===== config.mk =====
export PLATFORM = ihp-sg13g2
export DESIGN_NAME = mxint8_block_dequant
export DESIGN_NICKNAME = d
export VERILOG_FILES = /design/src/rtl/mxint8_block_dequant.sv
export SDC_FILE = /design/constraint.sdc
export NUM_CORES = 1
export LEC_CHECK = 0
export ABC_CLOCK_PERIOD_IN_PS = 7000
export BUFFER_PORTS_ARGS = -buffer_cell sg13g2_buf_2
export CAP_MARGIN = 20
export CORE_MARGIN = 24
export CORE_UTILIZATION = 55
export DETAILED_ROUTE_END_ITERATION = 16
export PLACE_DENSITY = 0.91
export SETUP_SLACK_MARGIN = 0.2
export SYNTH_ARGS = -nofsm -noshare
export SYNTH_HDL_FRONTEND = slang
export SYNTH_SLANG_ARGS = --single-unit
export TNS_END_PERCENT = 50

===== constraint.sdc =====
create_clock -name clk -period 7 [get_ports clk]
set_clock_uncertainty 0.15 [all_clocks]
set_input_delay 0.7 -clock clk [delete_from_list [all_inputs] [get_ports clk]]
set_output_delay 0.7 -clock clk [all_outputs]
set_load 0.1 [all_outputs]

===== src/rtl/mxint8_block_dequant.sv =====
// MXINT8 block dequantiser: captures one shared-scale block, then streams each
// element out as an IEEE-754 single, one element per accepted handshake.
module mxint8_block_dequant #(
   parameter int BLOCK_SIZE           = 32,
   parameter int SCALE_WIDTH          = 8,
   parameter int MXINT8_ELEMENT_WIDTH = 8,
   parameter int FLOAT32_WIDTH        = 32
) (
   input  logic                                       clk,
   input  logic                                       rst,
   input  logic                                       i_valid,
   output logic                                       o_ready,
   input  logic [SCALE_WIDTH-1:0]                     i_scale,
   input  logic [BLOCK_SIZE*MXINT8_ELEMENT_WIDTH-1:0] i_mxint8_elements,
   output logic                                       o_valid,
   input  logic                                       i_ready,
   output logic [FLOAT32_WIDTH-1:0]                   o_float32,
   output logic [$clog2(BLOCK_SIZE)-1:0]              o_index,
   output logic                                       o_last,
   output logic                                       o_overflow
);

   localparam int IW  = $clog2(BLOCK_SIZE);
   localparam int EW  = MXINT8_ELEMENT_WIDTH;
   localparam int PW  = $clog2(EW);
   localparam int EXW = SCALE_WIDTH + 3;

   typedef enum logic {
      IDLE,
      BUSY
   } state_t;

   state_t                     state_q, state_d;
   logic [SCALE_WIDTH-1:0]     scale_q, scale_d;
   logic [BLOCK_SIZE*EW-1:0]   elems_q, elems_d;
   logic [IW-1:0]              idx_q, idx_d;

   logic                       busy;
   logic                       at_last;
   logic [EW-1:0]              elem;
   logic                       sign;
   logic [EW-1:0]              mag;
   logic [EW-1:0]              norm;
   logic [PW-1:0]              lead;
   logic signed [EXW-1:0]      exp_s;
   logic [22:0]                mant;
   logic [31:0]                f32;
   logic                       ovf;

   always_ff @(posedge clk or posedge rst) begin
      if (rst) begin
         state_q <= IDLE;
         scale_q <= '0;
         elems_q <= '0;
         idx_q   <= '0;
      end else begin
         state_q <= state_d;
         scale_q <= scale_d;
         elems_q <= elems_d;
         idx_q   <= idx_d;
      end
   end

   assign busy    = (state_q == BUSY);
   assign at_last = (idx_q == IW'(BLOCK_SIZE - 1));

   always_comb begin
      state_d = state_q;
      scale_d = scale_q;
      elems_d = elems_q;
      idx_d   = idx_q;
      o_ready = 1'b0;
      o_valid = 1'b0;
      case (state_q)
         IDLE: begin
            o_ready = 1'b1;
            if (i_valid) begin
               scale_d = i_scale;
               elems_d = i_mxint8_elements;
               idx_d   = '0;
               state_d = BUSY;
            end
         end
         BUSY: begin
            o_valid = 1'b1;
            if (i_ready) begin
               if (at_last) begin
                  state_d = IDLE;
               end else begin
                  idx_d = idx_q + IW'(1);
               end
            end
         end
         default: state_d = IDLE;
      endcase
   end

   assign elem = elems_q[idx_q*EW +: EW];
   assign sign = elem[EW-1];
   // Two's-complement magnitude; the most negative code maps to 2^(EW-1), which still fits unsigned.
   assign mag  = sign ? (~elem + EW'(1)) : elem;

   always_comb begin
      lead = '0;
      for (int unsigned i = 0; i < EW; i++) begin
         if (mag[i]) lead = PW'(i);
      end
   end

   // Shift the leading one to the top so the remaining bits form the fraction, left-aligned.
   assign norm  = mag << (PW'(EW - 1) - lead);
   assign mant  = {norm[EW-2:0], {(24 - EW){1'b0}}};
   assign exp_s = $signed(EXW'(scale_q)) - $signed(EXW'(EW - 2)) + $signed(EXW'(lead));

   always_comb begin
      f32 = '0;
      ovf = 1'b0;
      if (scale_q == '1) begin
         f32 = 32'h7FC0_0000;
      end else if (mag == '0) begin
         f32 = '0;
      end else if (exp_s <= $signed(EXW'(0))) begin
         f32 = {sign, 31'b0};
      end else if (exp_s >= $signed(EXW'(255))) begin
         f32 = {sign, 8'hFF, 23'b0};
         ovf = 1'b1;
      end else begin
         f32 = {sign, exp_s[7:0], mant};
      end
   end

   assign o_float32  = busy ? FLOAT32_WIDTH'(f32) : '0;
   assign o_index    = idx_q;
   assign o_last     = busy && at_last;
   assign o_overflow = busy && ovf;

endmodule


==> impl_metrics.toml, run 1 <==
[timing]
fmax_ghz = 0.1834
drv_fanout = 0
tightest_slew_ps = 553.2
final.setup.tns_ps = 0
finalCritPeriodShare = 0.7790
slew_viol_final = 0
final_hold_viol_count = 0
slew_headroom = 0.7794
grt_setup_unrepaired = "no"
fin_crit_ps = 5453
setup_viol = 0

[placed_design]
port_buffers = 291
dpl.hpwl_um = 47860
gp_congestion = 0.5753

[synth]
syn_area_um2 = 25790
synthCells = 1100
netlist.area_leader.share = 0.5130
syn-mean-instance-area_um2 = 23.44
seq_area_frac_synth = 0.5130
synth_top_area_cell = "dfrbpq_1"
yosys-top-cells-area = "dfrbpq_1, mux2_1, mux4_1, buf_1, nor2_1"
ys_ff_latch = 270
synth_cell_type_count = 41
yosysWarnings = 1
ys.flop_type = "dfrbpq_1"

[worst_setup_path]
end_kind = "output pin"
crit_path_start_kind = "flop"
cp_max_fo = 8
path_class = "reg2out"
critPathArrivalTime_ps = 4600
worst_ep_required_time_ps = 6150

[drt]
drc = 0
wl_metal3_um = 26520
vias_per_cell = 6.922
metal2_length_um = 30950
firstDrtPassIters = 5
avgRoutedWirePerCell_um = 40.16
drtIter0Drc = 682
drtAntennaViolNets = 0
wl_metal4_um = 2051
top_layer_used = "Metal5"
vias = 10260
wl_um = 59520

[grt]
overflow = 0
grt_usage = 0.1082
antenna_found_initial = 0
grt_pass1_wl_um = 85380
grt_max_degree = 9
first_global_vias = 10790

[floorplan]
dieArea_um2 = 69970
die_h_um = 264.5
ioPinCount = 309
die_x_um = 264.5
core-area_um2 = 45820
start_util = 0.5627
num_rows = 56
tap_cells = 0

[hold_path]
hold_path.class = "reg2reg"

[cells_and_area]
drive_gt1_frac = 0.2443
fin_nets = 1745
syn2layout_area_growth_pct = 17.46
antenna_cells = 0

[cts]
tritoncts = "done"
cts-hold-fix-buffers = 0
cts_post_setup_buffers_inserted = 0
cts_sinks = 270
clk_pin_slew_ps = 30
clock_path_buffers = 3
clock_latency_ps = 300
tritoncts.num_buffers = 43
postCtsResizedCells = 0
htreeDepth = 3
cts_root_buffer = "buf_8"

[status]
status = "completed"

[flow_run]
max_cap_violations = 0
==> critical path: stages, from the launching register on <==
cell      delay [ps]
dfrbpq_1         260
buf_1            260
buf_1            330
buf_1            370
mux4_1           270
mux2_1           130
nor2b_1           60
or4_1            330
buf_1            170
nor4_1           280
a22oi_1          170
mux2_1           180
a21o_1           140
a22oi_1          290
mux2_1           260
mux2_1           120
or4_1            240
a21oi_2          150
nor2_1            70
buf_2            200
==> cells by family after synthesis <==
logic type / share of synthesized area
buffers and inverters: 0.05214
xor gates and xnor gates: 0.007881
muxes: 0.3114
AOI/OAI and AO/OA: 0.03299
other: 0.0002815
DFF: 0.5130
and+or+nand+nor: 0.08233
==> Yosys cell counts, types with 2 or more instances <==
master    number
o21ai_1       32
xnor2_1       13
inv_1         11
and3_1         3
or3_1          3
nand3_1       14
or4_1          8
or2_1          3
buf_16         4
mux4_1        55
nand2_2        2
buf_1         70
inv_2          3
nor3_1        20
a22oi_1       10
a21oi_2        3
a221oi_1       8
nand2b_1      11
a21o_1         4
nor4_1        11
dfrbpq_1     270
nand4_1       11
mux2_1       326
nor2b_1        8
a21oi_1       25
nand2_1       38
buf_4         12
buf_8         13
and2_1        16
nand2b_2       2
and4_1         2
nor4_2         7
buf_2          9
nand3b_1       5
nor2_1        62
==> through the flow <==
stage	util	setup slack [ps]	hold WS (ps)	area, um^2	cells
after detailed placement	0.6166	1940	159.9	28260	1432
after global routing	0.6610	1272	171.9	30290	1482
after floorplan	-	1383	148.6	25900	1116
final	0.6610	1547	164.5	30290	1482
after global placement	0.6166	2140	157.8	28260	1432
after CTS	0.6610	1586	167.3	30290	1482
==> cell type report <==
cell class,instances,area [um^2]
clock buffers,49,2027
flip-flops and latches,270,13230
inverters,15,92.53
repair buffers,424,3605
clock inverters,1,7.258
tie cells,17,123.4
fillers,1978,15530
multi-input cells,706,11210
==> per-layer routing <==
metal / track usage / vias up
Metal1: - / 5011
Metal2: 0.2685 / 4955
Metal3: 0.1729 / 291
Metal4: 0.001488 / 2
Metal5: 0 / -
==> worst paths after layout <==
path                                          startpoint                       end  slack (ps)  cells after the start
worst min register to register  elems_q[194]$_DFFE_PP0P_  elems_q[194]$_DFFE_PP0P_         160                      1
max in group asynchronous                            rst  elems_q[241]$_DFFE_PP0P_        4680                      8
worst max register to register            busy$_DFF_PP0_  elems_q[110]$_DFFE_PP0P_        4490                      8
worst max-delay path              o_index[0]$_DFFE_PP0P_             o_float32[26]        1550                     19
min in group asynchronous                            rst  elems_q[183]$_DFFE_PP0P_         600                      2
worst min-delay path            elems_q[194]$_DFFE_PP0P_  elems_q[194]$_DFFE_PP0P_         160                      1
==> state kept, by name (all words and copies together), names as in the netlist <==
register  count
scale_q       8
busy          1
elems_q     256
o_index       5
==> layout by cell type, fill, tap and decap left out, types with 4 or more instances in the layout <==
cell,synthesis,routed
mux2_1,326,326
buf_2,9,291
dfrbpq_1,270,270
buf_1,70,133
nor2_1,62,62
mux4_1,55,55
buf_16,4,40
nand2_1,38,38
o21ai_1,32,32
a21oi_1,25,25
nor3_1,20,20
tielo,1,17
and2_1,16,16
nand3_1,14,14
xnor2_1,13,13
inv_1,11,11
nand2b_1,11,11
nand4_1,11,11
nor4_1,11,11
a22oi_1,10,10
buf_8,13,9
nor2b_1,8,8
or4_1,8,8
a221oi_1,8,8
nor4_2,7,7
nand3b_1,5,5
inv_2,3,4
a21o_1,4,4
Power of run 1 is left out: the tool's default activity adds up to more than one toggle a clock period on the data nets, which glitch-free logic cannot reach.
==> inputs of run 2 (changes only) <==
ABC_CLOCK_PERIOD_IN_PS = 5700   (was 7000)
clock period = 5.7 ns   (was 7 ns; I/O delays follow)
==> impl_metrics.toml, run 2 (same netlist as run 1, synthesis figures left out) <==
[grt]
grt_pass1_wl_um = 86100
grt_max_degree = 9
busiest_layer = "Metal2"
overflow = 0
metal2_usage = 0.2672
use_metal4 = 0.004711
grtUsagemetal3 = 0.1737
first_global_vias = 10900
grt_usage = 0.1089
antenna_found_initial = 0

[worst_setup_path]
critPathArrivalTime_ps = 4300
max_stage_delay_ps = 350
crit_top_cell = "buf_1"
crit_chain = "buf_1, buf_1, mux2_1, a22oi_1, and3_1, a221oi_1, buf_1, buf_1, nor3_2, buf_1, nand3b_1, and4_1, and2_1, a22oi_1, mux2_1, mux2_1, or4_1, a21oi_2, nor2_1, buf_2"
cp_top_family = "buffers and inverters"
path_buf_inv = 6
r2r_slack_ps = 3310
end_kind = "output pin"
critPathSlowestCell = "a22oi_1"
cp_max_fo = 8
crit_path_start_kind = "flop"
rr_endpoint = "elems_q[122]$_DFFE_PP0P_"
worstReg2RegStart = "busy$_DFF_PP0_"
worst_r2r_path_depth = 8
crit_start = "o_index[0]$_DFFE_PP0P_"
worst_ep_required_time_ps = 4980
path_class = "reg2out"

[placed_design]
gp_congestion = 0.5833
port_buffers = 291
dpl.hpwl_um = 48650

[cells_and_area]
mostFrequentLayoutCells = "mux2_1, buf_2, dfrbpq_1"
regMostFlops = "elems_q"
fin_nets = 1750
antenna_cells = 0
final_common_cell = "mux2_1"
largest_reg_flops = 256
drive_gt1_frac = 0.2448
fillers = 1999
syn2layout_area_growth_pct = 17.62

[drt]
metal2_length_um = 30820
drtIter0Drc = 606
wl_um = 59520
drc = 0
firstDrtPassIters = 5
wl_metal3_um = 26620
vias = 10330
vias_per_cell = 6.946
wl_metal4_um = 2089
drtAntennaViolNets = 0
avgRoutedWirePerCell_um = 40.03

[timing]
drv_fanout = 0
final.setup.tns_ps = 0
slew_headroom = 0.7544
fin_crit_ps = 5022
grt_setup_unrepaired = "no"
setup_viol = 0
final_hold_viol_count = 0
slew_viol_final = 0
finalCritPeriodShare = 0.8810
tightest_slew_ps = 615.7
fmax_ghz = 0.1991

[cts]
clk_pin_slew_ps = 30
postCtsResizedCells = 0
tritoncts = "done"
clock_latency_ps = 300
cts-hold-fix-buffers = 0
clock_path_buffers = 3
htreeDepth = 3
cts_post_setup_buffers_inserted = 0
cts_root_buffer = "buf_8"
cts_sinks = 270
tritoncts.num_buffers = 43

[floorplan]
ioPinCount = 309
core-area_um2 = 45820
die_h_um = 264.5
die_x_um = 264.5
tap_cells = 0
start_util = 0.5627
num_rows = 56
dieArea_um2 = 69970

[hold_path]
hold_path_depth = 1
hold_path.class = "reg2reg"
min_from = "elems_q[230]$_DFFE_PP0P_"
hold_path_end = "elems_q[230]$_DFFE_PP0P_"

[status]
status = "completed"

[flow_run]
max_cap_violations = 0
## run 2: changes by cell type in the layout (fill, tap and decap cells not counted), sizes merged
cell | previous run | this run
buf | 473 | 478
## run 2: how the worst max path moves through the flow
stage	to	slack (ps)	cells past startpoint
floorplan	busy$_DFF_PP0_	210	1
finish	o_float32[29]	680	20
global placement	o_float32[29]	1230	20
CTS	o_float32[29]	730	20
global route	o_float32[29]	410	20
detailed placement	o_float32[29]	1070	20
## run 2: cell type report
type	count	area [um^2]	share of cell area
sequential	270	13230	0.4361
multi-input combinational	706	11210	0.3695
timing repair buffer	429	3645	0.1202
clock buffer	49	2027	0.06682
tie	17	123.4	0.004068
inverter	15	92.53	0.003051
clock inverter	1	7.258	0.0002393
## run 2: worst register-to-register path, stage by stage (launching register included)
cell	delay, ps
dfrbpq_1	250
nor2_1	250
buf_1	250
buf_1	220
buf_1	260
buf_1	220
buf_1	210
buf_1	240
mux2_1	210
## run 2: stage by stage
stage | util | setup WS, ps | hold slack [ps] | cells | cell area (um^2)
after floorplan | - | 213.4 | 148.6 | 1116 | 25900
after CTS | 0.6619 | 729.0 | 167.8 | 1487 | 30330
after global placement | 0.6175 | 1228 | 158.1 | 1437 | 28300
after detailed placement | 0.6175 | 1071 | 160.2 | 1437 | 28300
final | 0.6619 | 678.2 | 164.7 | 1487 | 30330
after global routing | 0.6619 | 407.2 | 173.8 | 1487 | 30330
## run 2: layer usage
layer	share of wire	vias up
Metal3	0.45	332
Metal2	0.52	4984
Metal1	-	5012
Metal5	0	-
Metal4	0.035	0
Power of run 2 is left out for the same reason.
==> inputs of run 3 (changes only) <==
CORE_ASPECT_RATIO = 2   (was default)
==> impl_metrics.toml, run 3 (same netlist as run 1, synthesis figures left out) <==
[floorplan]
tap_cells = 0
ioPinCount = 309
num_rows = 80
dieArea_um2 = 71230
die_h_um = 354.2
core-area_um2 = 46160
die_x_um = 201.1
start_util = 0.5586

[grt]
antenna_found_initial = 0
overflow = 0
grt_max_degree = 9
first_global_vias = 10980
grt_pass1_wl_um = 90290
grt_usage = 0.1151

[placed_design]
port_buffers = 291
post_dp_cell_area_um2 = 28280
dp_slack_ps = 1067
gp_congestion = 0.5706
dpl.hpwl_um = 50030

[worst_setup_path]
path_class = "reg2out"
rr_endpoint = "elems_q[196]$_DFFE_PP0P_"
worst_r2r_path_depth = 8
end_kind = "output pin"
cp_max_fo = 8
crit_path_start_kind = "flop"
crit_start = "o_index[1]$_DFFE_PP0P_"
worstReg2RegStart = "busy$_DFF_PP0_"
r2r_slack_ps = 3240
cp-endpoint = "o_float32[27]"
worst_ep_required_time_ps = 4980
critPathArrivalTime_ps = 4350

[cells_and_area]
antenna_cells = 0
regMostFlops = "elems_q"
fin_nets = 1746
fillers = 1982
design_area_um2 = 30510
final_common_cell = "mux2_1"
syn2layout_area_growth_pct = 18.31
drive_gt1_frac = 0.2475
mostFrequentLayoutCells = "mux2_1, buf_2, dfrbpq_1"
largest_reg_flops = 256

[timing]
drv_fanout = 0
setup_viol = 0
final_hold_viol_count = 0
final.setup.worst_slack_ps = 634.9
tightest_slew_ps = 511.1
finalCritPeriodShare = 0.8886
fin_crit_ps = 5065
grt_setup_unrepaired = "no"
slew_headroom = 0.7962
slew_viol_final = 0
timing.hold.ws_ps = 166.1
final.setup.tns_ps = 0
fmax_ghz = 0.1974

[cts]
htreeDepth = 3
cts_post_setup_buffers_inserted = 0
postCtsResizedCells = 0
cts-hold-fix-buffers = 0
tritoncts.num_buffers = 43
cts_sinks = 270
clk_pin_slew_ps = 20
cts_root_buffer = "buf_16"
clock_latency_ps = 270
tritoncts = "done"
clock_path_buffers = 3

[status]
status = "completed"

[drt]
wl_metal3_um = 26310
vias_per_cell = 7.129
avgRoutedWirePerCell_um = 42.32
wl_um = 62760
drc = 0
drtAntennaViolNets = 0
metal2_length_um = 32960
wl_metal4_um = 3482
drtIter0Drc = 973
vias = 10570
firstDrtPassIters = 4

[flow_run]
max_cap_violations = 0

[hold_path]
hold_path.class = "reg2reg"
run 3: changes by cell type in the layout (fill, tap and decap cells not counted), sizes merged:
cell / delta
buf: -4
run 3: worst min-delay path by stage:
| stage | slack, ps | startpoint | end | depth (start not counted) |
|---|---|---|---|---|
| floorplan | 150 | elems_q[105]$_DFFE_PP0P_ | elems_q[105]$_DFFE_PP0P_ | 1 |
| global placement | 160 | elems_q[60]$_DFFE_PP0P_ | elems_q[60]$_DFFE_PP0P_ | 1 |
| detailed placement | 160 | elems_q[245]$_DFFE_PP0P_ | elems_q[245]$_DFFE_PP0P_ | 1 |
| CTS | 170 | elems_q[90]$_DFFE_PP0P_ | elems_q[90]$_DFFE_PP0P_ | 1 |
| global route | 170 | elems_q[13]$_DFFE_PP0P_ | elems_q[13]$_DFFE_PP0P_ | 1 |
| finish | 170 | elems_q[79]$_DFFE_PP0P_ | elems_q[79]$_DFFE_PP0P_ | 1 |
run 3: cell type report:
type / count / area [um^2] / share of cell area
inverter: 15 / 92.53 / 0.003033
clock inverter: 1 / 7.258 / 0.0002379
sequential: 270 / 13230 / 0.4336
tie: 17 / 123.4 / 0.004044
multi-input combinational: 706 / 11210 / 0.3674
timing repair buffer: 425 / 3627 / 0.1189
clock buffer: 49 / 2223 / 0.07286
run 3: routing by layer:
layer   vias up  track usage  share of wire
Metal5        -            0       0.000016
Metal2     5115       0.2955           0.53
Metal1     5026            -              -
Metal4        2      0.01058          0.055
Metal3      430       0.1673           0.42
run 3: metrics by stage:
step | utilization | cells
floorplan | - | 1116
global placement | 0.6126 | 1433
detailed placement | 0.6126 | 1433
CTS | 0.6609 | 1483
global route | 0.6609 | 1483
finish | 0.6609 | 1483
run 3: critical path, stage by stage, from the launching register on:
cell and delay (ps):
dfrbpq_1 380, buf_1 190, buf_1 280, nor2b_1 170, a22oi_1 110, and3_1 120
a221oi_1 370, buf_1 230, buf_1 180, a221oi_1 160, or4_1 300, and2_1 180
a22oi_1 330, mux2_1 260, mux2_1 130, or4_1 240, a21oi_2 170, nor2_1 80
buf_2 200
Power of run 3 is left out for the same reason.
